===== src/rtl/bk_adder_scheduler.sv =====
// rtl/bk_adder_scheduler.sv - round-robin issue scheduler for one shared pipelined Brent-Kung adder
//
// Ports:
//   clk, rst               clock (rising edge), asynchronous active-high reset
//   en                     issue enable; 0 stops new grants, in-flight ops still drain
//   req_valid/req_ready    per-requester request and one-hot grant
//   req_a/req_b/req_cin    packed per-requester operands, requester i at [i*WIDTH +: WIDTH]
//   add_a/add_b/add_cin    operands to the adder, sampled by it on the issuing edge
//   add_sum/add_cout       result pins of the adder, LATENCY edges after issue
//   rsp_valid/rsp_id       one-hot response strobe and index of the responding requester
//   rsp_sum/rsp_cout       registered result, held between strobes
//   busy/inflight          activity flag and count of issued ops whose response has not ended

module bk_adder_scheduler #(
    parameter int NREQ     = 4,
    parameter int WIDTH    = 16,
    parameter int LATENCY  = 8,
    localparam int IDW     = $clog2(NREQ),
    localparam int CNTW    = $clog2(LATENCY + 2)
) (
    input  logic                    clk,
    input  logic                    rst,
    input  logic                    en,
    input  logic [NREQ-1:0]         req_valid,
    output logic [NREQ-1:0]         req_ready,
    input  logic [NREQ*WIDTH-1:0]   req_a,
    input  logic [NREQ*WIDTH-1:0]   req_b,
    input  logic [NREQ-1:0]         req_cin,
    output logic [WIDTH-1:0]        add_a,
    output logic [WIDTH-1:0]        add_b,
    output logic                    add_cin,
    input  logic [WIDTH-1:0]        add_sum,
    input  logic                    add_cout,
    output logic [NREQ-1:0]         rsp_valid,
    output logic [IDW-1:0]          rsp_id,
    output logic [WIDTH-1:0]        rsp_sum,
    output logic                    rsp_cout,
    output logic                    busy,
    output logic [CNTW-1:0]         inflight
);

    localparam logic [IDW:0]      NREQ_W   = (IDW + 1)'(NREQ);
    localparam logic [IDW-1:0]    LAST_ID  = IDW'(NREQ - 1);
    localparam logic [NREQ-1:0]   ONE_HOT0 = NREQ'(1);
    localparam logic [CNTW-1:0]   CNT_ONE  = CNTW'(1);

    logic [IDW-1:0]  ptr;
    logic [IDW-1:0]  gid;
    logic            found;
    logic            grant_any;
    logic [NREQ-1:0] grant_oh;
    logic [IDW:0]    scan;

    logic [LATENCY-1:0] tag_v;
    logic [IDW-1:0]     tag_id [LATENCY];

    logic issue;
    logic retire;

    // Round-robin search starting at ptr. scan carries one extra bit so the
    // wrap past NREQ-1 works for requester counts that are not a power of two.
    always_comb begin
        gid      = '0;
        found    = 1'b0;
        scan     = '0;
        grant_oh = '0;
        for (int k = 0; k < NREQ; k++) begin
            scan = {1'b0, ptr} + (IDW + 1)'(k);
            if (scan >= NREQ_W) begin
                scan = scan - NREQ_W;
            end
            if (!found && req_valid[scan[IDW-1:0]]) begin
                found = 1'b1;
                gid   = scan[IDW-1:0];
            end
        end
        if (en && found) begin
            grant_oh = ONE_HOT0 << gid;
        end
    end

    assign grant_any = en & found;
    assign req_ready = grant_oh;

    // One-hot select of the granted operands; all zero when nothing is granted.
    always_comb begin
        add_a   = '0;
        add_b   = '0;
        add_cin = 1'b0;
        for (int i = 0; i < NREQ; i++) begin
            if (grant_oh[i]) begin
                add_a   = req_a[i*WIDTH +: WIDTH];
                add_b   = req_b[i*WIDTH +: WIDTH];
                add_cin = req_cin[i];
            end
        end
    end

    always_ff @(posedge clk or posedge rst) begin
        if (rst) begin
            ptr <= '0;
        end else if (grant_any) begin
            ptr <= (gid == LAST_ID) ? '0 : gid + IDW'(1);
        end
    end

    // Tag line runs in lockstep with the adder's register stages, so the last
    // stage describes whatever is on add_sum/add_cout this cycle. Clearing it
    // on reset is what turns leftover adder contents into ignored garbage.
    always_ff @(posedge clk or posedge rst) begin
        if (rst) begin
            tag_v <= '0;
            for (int k = 0; k < LATENCY; k++) begin
                tag_id[k] <= '0;
            end
        end else begin
            tag_v     <= {tag_v[LATENCY-2:0], grant_any};
            tag_id[0] <= gid;
            for (int k = 1; k < LATENCY; k++) begin
                tag_id[k] <= tag_id[k-1];
            end
        end
    end

    always_ff @(posedge clk or posedge rst) begin
        if (rst) begin
            rsp_valid <= '0;
            rsp_id    <= '0;
            rsp_sum   <= '0;
            rsp_cout  <= 1'b0;
        end else if (tag_v[LATENCY-1]) begin
            rsp_valid <= ONE_HOT0 << tag_id[LATENCY-1];
            rsp_id    <= tag_id[LATENCY-1];
            rsp_sum   <= add_sum;
            rsp_cout  <= add_cout;
        end else begin
            rsp_valid <= '0;
        end
    end

    // An op stays counted through the cycle its response is presented, so
    // busy covers the strobe and a full stream settles at LATENCY+1.
    assign issue  = grant_any;
    assign retire = |rsp_valid;

    always_ff @(posedge clk or posedge rst) begin
        if (rst) begin
            inflight <= '0;
        end else begin
            unique case ({issue, retire})
                2'b10:   inflight <= inflight + CNT_ONE;
                2'b01:   inflight <= inflight - CNT_ONE;
                default: inflight <= inflight;
            endcase
        end
    end

    assign busy = (inflight != '0);

endmodule


===== config.mk =====
export PLATFORM = ihp-sg13g2
export DESIGN_NAME = bk_adder_scheduler
export DESIGN_NICKNAME = d
export VERILOG_FILES = /design/src/rtl/bk_adder_scheduler.sv
export SDC_FILE = /design/constraint.sdc
export NUM_CORES = 1
export LEC_CHECK = 0
export BUFFER_PORTS_ARGS = -buffer_cell sg13g2_buf_4
export CAP_MARGIN = 20
export CORE_MARGIN = 22
export CORE_UTILIZATION = 50
export CTS_BUF_LIST = sg13g2_buf_4
export CTS_CLUSTER_DIAMETER = 100
export CTS_CLUSTER_SIZE = 5
export DETAILED_ROUTE_END_ITERATION = 6
export GPL_ROUTABILITY_DRIVEN = 0
export PLACE_DENSITY = 0.89
export REMOVE_ABC_BUFFERS = 1
export SYNTH_ARGS = -nofsm -noshare
export SYNTH_HDL_FRONTEND = slang
export SYNTH_SLANG_ARGS = --single-unit

===== constraint.sdc =====
create_clock -name clk -period 2.27 [get_ports clk]
set_clock_uncertainty 0.15 [all_clocks]
set_input_delay 0.227 -clock clk [delete_from_list [all_inputs] [get_ports clk]]
set_output_delay 0.227 -clock clk [all_outputs]
set_load 0.02 [all_outputs]

==> results.json, run 1 <==
{
  "die_w_um": 151,
  "syn_area_um2": 5680,
  "drt-pass1-iter-count": 4,
  "io_buffers": 220,
  "cts-resized-gates": 0,
  "hold_ws_ps": 39.5,
  "via_per_inst": 6.10,
  "vias": 3481,
  "insertion_delay_ps": 230,
  "r2r-end": "ptr[1]",
  "die_area_um2": 22700,
  "finalCritPeriodShare_pct": 96.0,
  "synth.area.top_cells": "dfrbpq_1, a22oi_1, mux2_1",
  "design.core.area_um2": 11200,
  "drv_fanout": 0,
  "status": "finished clean",
  "syn2layout_area_growth_pct": 57.5,
  "maxCapViolCount": 0,
  "grt_max_degree": 9,
  "wirelength_mm": 20.3,
  "synth_seq_cells": 53,
  "yosysTopAreaCell": "dfrbpq_1",
  "grt_pass1_vias": 3544,
  "cts_tree": "built",
  "drive_gt1_share_pct": 41.5,
  "cp.required_ps": 1890,
  "r2r-start": "ptr[1]",
  "cts_buffer_depth": 2,
  "leakage_nw": 238,
  "final_hold_viol_count": 0,
  "synth_top_area_share_pct": 45.7,
  "antenna_found_initial": 0,
  "ff2ff_path_depth": 6,
  "crit_buf_inv": 4,
  "hold_path_end": "rsp_sum[3]",
  "fmax_mhz": 459,
  "clock_sinks": 53,
  "holdPathStages": 2,
  "path_class": "input pin to output port",
  "tightest_slew_ps": 426,
  "dp_cells": 555,
  "cp_top_family": "buffers and inverters",
  "nFillCells": 424,
  "cts.htree.levels": 3,
  "setup-violations-final": 0,
  "synthesis.instances": 316,
  "min_period_ps": 2180,
  "hpwlAfterDp_mm": 17.8,
  "hold_class": "input pin to flip-flop",
  "critPathCaptureType": "output port",
  "route.detailed.drc": 0,
  "crit_chain": "dlygate4sd3_1 -> buf_4 -> nand2b_1 -> or4_1 -> a22oi_1 -> buf_1 -> a22oi_1 -> o21ai_1 -> buf_4",
  "critical_path_arrival_ps": 1800,
  "grt_pass1_wl_mm": 28.6,
  "synth-main-ff-cell": "dfrbpq_1",
  "hold_path_startpoint": "add_sum[3]",
  "std_cell_rows": 28,
  "peakVddDrop_mv": 4.05,
  "slowest_delay_ps": 350,
  "taps": 0,
  "p_per_area_nw_per_um2": 389,
  "ys_top_cells_by_count": "a22oi_1, dfrbpq_1, o21ai_1",
  "r2r_setup_slack_ps": 820,
  "slowest_stage": "dlygate4sd3_1",
  "final_nets": 726,
  "antenna_cells": 0,
  "ant_nets": 0,
  "grt.overflow.total": 0,
  "drt_iter0_markers": 277,
  "slew_violations": 0,
  "wire_per_inst_um": 35.6,
  "cts_made_buffers": 9,
  "finalNonFillerCells": 571,
  "avgSynthCellArea_um2": 18.0,
  "seq_area_frac_synth_pct": 45.7,
  "critPathLaunchType": "input pin",
  "rsz0062_at_grt": "no",
  "path_clk_slew_ps": 50,
  "die_height_um": 151,
  "ys_types": 31,
  "synth_warnings": 1,
  "startpoint": "en",
  "start_util_pct": 50.6,
  "relSlewSlack_pct": 83.0,
  "cts_root_buf": "buf_4",
  "critPathMaxFanout": 8,
  "grt.total_usage_pct": 12.2,
  "ios": 221
}
==> kinds of logic (layout without fill, tap and decap cells) <==
group                     count (synthesis)  after routing  synth area share [%]
and+or+nand+nor                          76             76                  14.3
buffers and inverters                    41            296                  9.34
muxes                                    26             26                  8.31
xor gates and xnor gates                  6              6                  1.53
DFF                                      53             53                  45.7
AOI/OAI and AO/OA                       114            114                  20.7
==> metrics by stage <==
stage | util, % | setup TNS [ps] | worst slack (ps) | power (mW) | area (um^2)
2_1_floorplan | - | -15420 | -607 | 2.37 | 5210
3_3_place_gp | 78.0 | 0 | 362 | 3.10 | 8760
3_5_place_dp | 78.0 | 0 | 330 | 3.14 | 8760
4_1_cts | 79.4 | 0 | 56.7 | 3.47 | 8920
5_1_grt | 79.7 | 0 | 3.49 | 3.63 | 8940
6_report | 79.7 | 0 | 91.6 | 3.48 | 8940
==> metal layers <==
layer	GRT usage [%]	wire, um	part of all wire (%)
Metal3	23.5	11600	57
Metal4	0.105	633	3.1
Metal5	0	0	0
Metal2	25.1	8110	40
==> power breakdown <==
| part | internal [mW] | switching [mW] | total, mW |
|---|---|---|---|
| sequential | 1.56 | 0.0935 | 1.66 |
| combinational | 0.734 | 0.759 | 1.49 |
| clock | 0.150 | 0.177 | 0.327 |
| total | 2.45 | 1.03 | 3.48 |
==> how the worst max path moves through the flow <==
stage                     to  slack [ps]  cells past startpoint
floorplan           add_a[0]        -610                      5
global placement    add_b[3]         360                      8
detailed placement  add_b[3]         330                      8
CTS                 add_b[3]          60                      8
global route        add_a[9]           3                      9
finish              add_a[4]          90                      9
==> cell type report <==
| cell class | count | area (um^2) | share of cell area (%) |
|---|---|---|---|
| clock buffer | 9 | 131 | 1.46 |
| inverter | 12 | 65.3 | 0.730 |
| timing repair buffer | 272 | 3580 | 40.1 |
| clock inverter | 3 | 16.3 | 0.183 |
| multi-input combinational | 222 | 2550 | 28.5 |
| sequential | 53 | 2600 | 29.0 |
==> sequential cells by signal, indices dropped and copies added, names as in the netlist <==
signal and cells:
ptr 2, rsp_valid 4, rsp_sum 16, rsp_id 2, inflight 4, tag_v 8, rsp_cout 1, tag_id 16
==> worst register-to-register path, stage by stage, from the launching register on <==
cell and delay, ps:
dfrbpq_1 260, nand2_1 110, a221oi_1 280, nor2_2 160, buf_2 160, xor2_1 120, o21ai_1 80
==> cells in the final DEF, fill, tap and decap left out, drive strengths merged <==
cell / instances
a21o: 9
a21oi: 14
a221oi: 2
a22oi: 53
and2: 6
and3: 26
and4: 1
buf: 280
dfrbpq: 53
dlygate4sd3: 1
inv: 15
mux2: 26
nand2: 4
nand2b: 4
nand3: 8
nor2: 8
nor2b: 8
nor3: 4
nor4: 4
o21ai: 36
or2: 1
or4: 2
xnor2: 5
xor2: 1
==> repair_timing <==
| action | CTS | global route |
|---|---|---|
| hold buffers | 1 | 0 |
| setup buffers | 0 | 3 |
| hold endpoints to repair | 1 | 0 |
| endpoints found under the setup margin | 0 | 9 |
No activity file was read; power rests on OpenSTA's default activity.
==> run 2, diff against run 1 <==
--- a/constraint.sdc
+++ b/constraint.sdc
@@ -4,2 +4,2 @@
 set_output_delay 0.227 -clock clk [all_outputs]
-set_load 0.02 [all_outputs]
+set_load 0.01 [all_outputs]
==> results.json, run 2 (synthesis gave the netlist of run 1 again) <==
{
  "grt_pass1_vias": 3605,
  "r2r-start": "ptr[1]",
  "cp.required_ps": 1890,
  "path_class": "input pin to output port",
  "rsz0062_at_grt": "no",
  "critical_path_arrival_ps": 1770,
  "cts_setup_buffers": 0,
  "start_util_pct": 50.6,
  "finalCritPeriodShare_pct": 94.6,
  "crit_chain": "dlygate4sd3_1 -> buf_4 -> nand2_1 -> or4_1 -> a22oi_1 -> buf_1 -> a22oi_1 -> o21ai_1 -> buf_4",
  "ant_nets": 0,
  "insertion_delay_ps": 230,
  "cts.htree.levels": 3,
  "setup_tns_ps": 0,
  "route.detailed.drc": 0,
  "drv_fanout": 0,
  "cts_hold_buf": 1,
  "slowest_stage": "dlygate4sd3_1",
  "leakage_nw": 239,
  "hold_class": "input pin to flip-flop",
  "ios": 221,
  "grt.total_usage_pct": 12.2,
  "cts_made_buffers": 9,
  "p_per_area_nw_per_um2": 376,
  "die_w_um": 151,
  "path_clk_slew_ps": 50,
  "cts_tree": "built",
  "nFillCells": 424,
  "critPathCaptureType": "output port",
  "tightest_slew_ps": 397,
  "drt_iter0_markers": 300,
  "maxCapViolCount": 0,
  "top_regs": "rsp_sum x16, tag_id x16, tag_v x8",
  "slew_violations": 0,
  "critPathLaunchType": "input pin",
  "vias": 3427,
  "cts_buffer_depth": 2,
  "io_buffers": 220,
  "clock_sinks": 53,
  "final_hold_viol_count": 0,
  "taps": 0,
  "final_cell_mix": "buf_4, a22oi_1, dfrbpq_1",
  "via_per_inst": 6.01,
  "design.core.area_um2": 11200,
  "startpoint": "en",
  "grt.overflow.total": 0,
  "slowest_delay_ps": 350,
  "grt_max_degree": 9,
  "min_period_ps": 2150,
  "setup-violations-final": 0,
  "wire_per_inst_um": 35.1,
  "grt_pass1_wl_mm": 28.8,
  "fin_util_pct": 79.6,
  "die_area_um2": 22700,
  "cts_root_buf": "buf_4",
  "drive_gt1_share_pct": 41.6,
  "layout_commonest_cell": "buf_4",
  "hpwlAfterDp_mm": 17.8,
  "critPathMaxFanout": 8,
  "antenna_cells": 0,
  "hold_path_startpoint": "add_sum[11]",
  "syn2layout_area_growth_pct": 57.4,
  "die_height_um": 151,
  "r2r_setup_slack_ps": 850,
  "relSlewSlack_pct": 84.2,
  "antenna_found_initial": 0,
  "std_cell_rows": 28,
  "status": "finished clean",
  "peakVddDrop_mv": 5.41,
  "wirelength_mm": 20.0,
  "cts-resized-gates": 0,
  "final_nets": 725,
  "drt-pass1-iter-count": 5,
  "fmax_mhz": 466
}
-- run 2: cell count changes in the layout (fill, tap and decap cells not counted) --
cell and change:
buf_1 -1
-- run 2: final timing paths --
check	endpoint	depth (start not counted)
worst max-delay path	add_a[12]	9
worst min-delay path	rsp_sum[11]	2
worst max register to register	ptr[1]	6
worst min register to register	tag_v[2]	0
max in group asynchronous	tag_id[9]	5
min in group asynchronous	tag_id[2]	2
-- run 2: where the power goes --
part           internal (mW)  switching (mW)
logic                  0.730           0.647
clock network          0.150           0.181
registers               1.56          0.0913
-- run 2: worst max-delay path, delay by kind of cell --
| kind | cells | cell delay, ps |
|---|---|---|
| AOI/OAI and AO/OA | 3 | 500 |
| buffers and inverters | 4 | 810 |
| and+or+nand+nor | 2 | 250 |
-- run 2: layout make-up --
cell class | instances | area (um^2) | area share [%]
clock buffers | 9 | 131 | 1.46
clock inverters | 3 | 16.3 | 0.183
inverters | 12 | 65.3 | 0.731
multi-input cells | 222 | 2550 | 28.5
flip-flops and latches | 53 | 2600 | 29.1
repair buffers | 271 | 3580 | 40.0
-- run 2: per-layer routing --
metal	vias up	GRT usage [%]	wire [um]
Metal1	1723	-	-
Metal2	1569	25.0	7880
Metal3	135	23.6	11400
Metal4	0	0.231	687
Metal5	-	0	0
-- run 2: metrics by stage --
stage,area (um^2),setup slack [ps],hold slack [ps],instances,power (mW)
global route,8940,29.7,15.8,570,3.52
floorplan,5210,-493,33.6,287,2.26
global placement,8770,455,35.6,557,2.99
CTS,8940,145,29.6,570,3.37
finish,8940,122,37.9,570,3.36
detailed placement,8770,371,34.2,557,3.04
==> run 3, diff against run 2 <==
CELL_PAD_IN_SITES_DETAIL_PLACEMENT = 1   (was unset)
CELL_PAD_IN_SITES_GLOBAL_PLACEMENT = 2   (was unset)
CORE_UTILIZATION = 29   (was 50)
PLACE_DENSITY = 0.87   (was 0.89)
==> results.json, run 3 (synthesis gave the netlist of run 1 again) <==
{
  "hpwlAfterDp_mm": 19.0,
  "maxCapViolCount": 0,
  "final_hold_viol_count": 0,
  "hold_class": "input pin to flip-flop",
  "gr-usage-metal3_pct": 17.7,
  "die_w_um": 184,
  "die_height_um": 184,
  "grt.busiest_layer": "Metal3",
  "cts.htree.levels": 3,
  "placed_area_um2": 8780,
  "wire_per_inst_um": 38.0,
  "antenna_cells": 0,
  "fin_util_pct": 47.2,
  "slowest_delay_ps": 350,
  "slowest_stage": "dlygate4sd3_1",
  "grt_max_degree": 9,
  "taps": 0,
  "via_per_inst": 5.96,
  "slew_violations": 0,
  "grt_pass1_wl_mm": 30.7,
  "design.core.area_um2": 19000,
  "drt_iter0_markers": 164,
  "syn2layout_area_growth_pct": 57.9,
  "grt.overflow.total": 0,
  "r2r-start": "ptr[1]",
  "final_nets": 727,
  "vias": 3407,
  "drt-pass1-iter-count": 4,
  "min_period_ps": 2130,
  "layout_setup_ws_ps": 136,
  "peakVddDrop_mv": 3.00,
  "relSlewSlack_pct": 84.8,
  "r2r_setup_slack_ps": 850,
  "antenna_found_initial": 0,
  "multi_input_area_um2": 2550,
  "cts_setup_buffers": 0,
  "rsz0062_at_grt": "no",
  "finalCritPeriodShare_pct": 94.0,
  "finalNonFillerCells": 572,
  "fmax_mhz": 469,
  "power.total_mw": 3.39,
  "cts_tree": "built",
  "finish.instance_area_um2": 8970,
  "ant_nets": 0,
  "holdPathStages": 2,
  "cts_root_buf": "buf_4",
  "layout_commonest_cell": "buf_4",
  "wirelength_mm": 21.7,
  "grt_pass1_vias": 3923,
  "die_area_um2": 33800,
  "io_buffers": 220,
  "dp_cells": 558,
  "r2r-end": "ptr[1]",
  "critPathLaunchType": "input pin",
  "grt.metal4_usage_pct": 0,
  "drv_fanout": 0,
  "leakage_nw": 652,
  "place_ws_ps": 342,
  "insertion_delay_ps": 230,
  "tightest_slew_ps": 381,
  "std_cell_rows": 36,
  "critical_path_arrival_ps": 1760,
  "drive_gt1_share_pct": 42.1,
  "crit_chain": "dlygate4sd3_1 -> buf_4 -> nand2b_1 -> or4_1 -> a22oi_1 -> buf_2 -> a22oi_1 -> o21ai_1 -> buf_4",
  "critPathCaptureType": "output port",
  "status": "finished clean",
  "ff_latch_area_um2": 2600,
  "critPathMaxFanout": 8,
  "hold_path_end": "rsp_sum[5]",
  "nFillCells": 1299,
  "cts_buffer_depth": 2,
  "hold_path_startpoint": "add_sum[5]",
  "route.detailed.drc": 0,
  "grt_use_metal2_pct": 16.0,
  "start_util_pct": 29.9,
  "grt.total_usage_pct": 8.52,
  "clock_sinks": 53,
  "path_clk_slew_ps": 50,
  "path_class": "input pin to output port",
  "p_per_area_nw_per_um2": 378,
  "cp.required_ps": 1890,
  "ios": 221,
  "ff2ff_path_depth": 6,
  "final_cell_mix": "buf_4, a22oi_1, dfrbpq_1",
  "top_regs": "rsp_sum x16, tag_id x16, tag_v x8",
  "cts_made_buffers": 9,
  "setup-violations-final": 0
}
[run 3: report_power, final]
group	total, mW	switching [mW]	internal (mW)
registers	1.65	0.0877	1.56
clock network	0.336	0.186	0.150
logic	1.40	0.670	0.734
total	3.39	0.943	2.45
[run 3: how the worst max path moves through the flow]
| stage | cells after the start | to | startpoint |
|---|---|---|---|
| CTS | 10 | add_b[11] | ptr[1] |
| finish | 9 | add_a[4] | en |
| global route | 7 | add_a[4] | ptr[0] |
| global placement | 10 | add_b[14] | req_valid[0] |
| floorplan | 5 | add_a[0] | ptr[1] |
| detailed placement | 10 | add_b[11] | req_valid[3] |
[run 3: metal layers]
metal	up-vias	wire length (um)	part of all wire, %
Metal1	1726	-	-
Metal3	43	13100	60
Metal4	2	205	0.94
Metal5	-	4	0.018
Metal2	1636	8420	39
[run 3: stage by stage]
step	hold WS [ps]	TNS [ps]
after global placement	35.2	0
final	34.2	0
after floorplan	33.6	-12530
after global routing	3.17	0
after CTS	21.8	0
after detailed placement	34.8	0
[run 3: worst max-delay path, delay by kind of cell]
kind,cells,cell delay (ps)
and+or+nand+nor,2,240
buffers and inverters,4,820
AOI/OAI and AO/OA,3,480
[run 3: timing repair]
action | CTS | global route
hold buffers | 1 | 1
endpoints found under the setup margin | 0 | 11
gates resized for setup | 0 | 4
endpoints found under the hold margin | 1 | 1
[run 3: final cells by class]
cell class / instances / area share, %
clock inverter: 3 / 0.182
clock buffer: 9 / 1.46
sequential: 53 / 29.0
timing repair buffer: 273 / 40.2
multi-input combinational: 222 / 28.5
inverter: 12 / 0.728
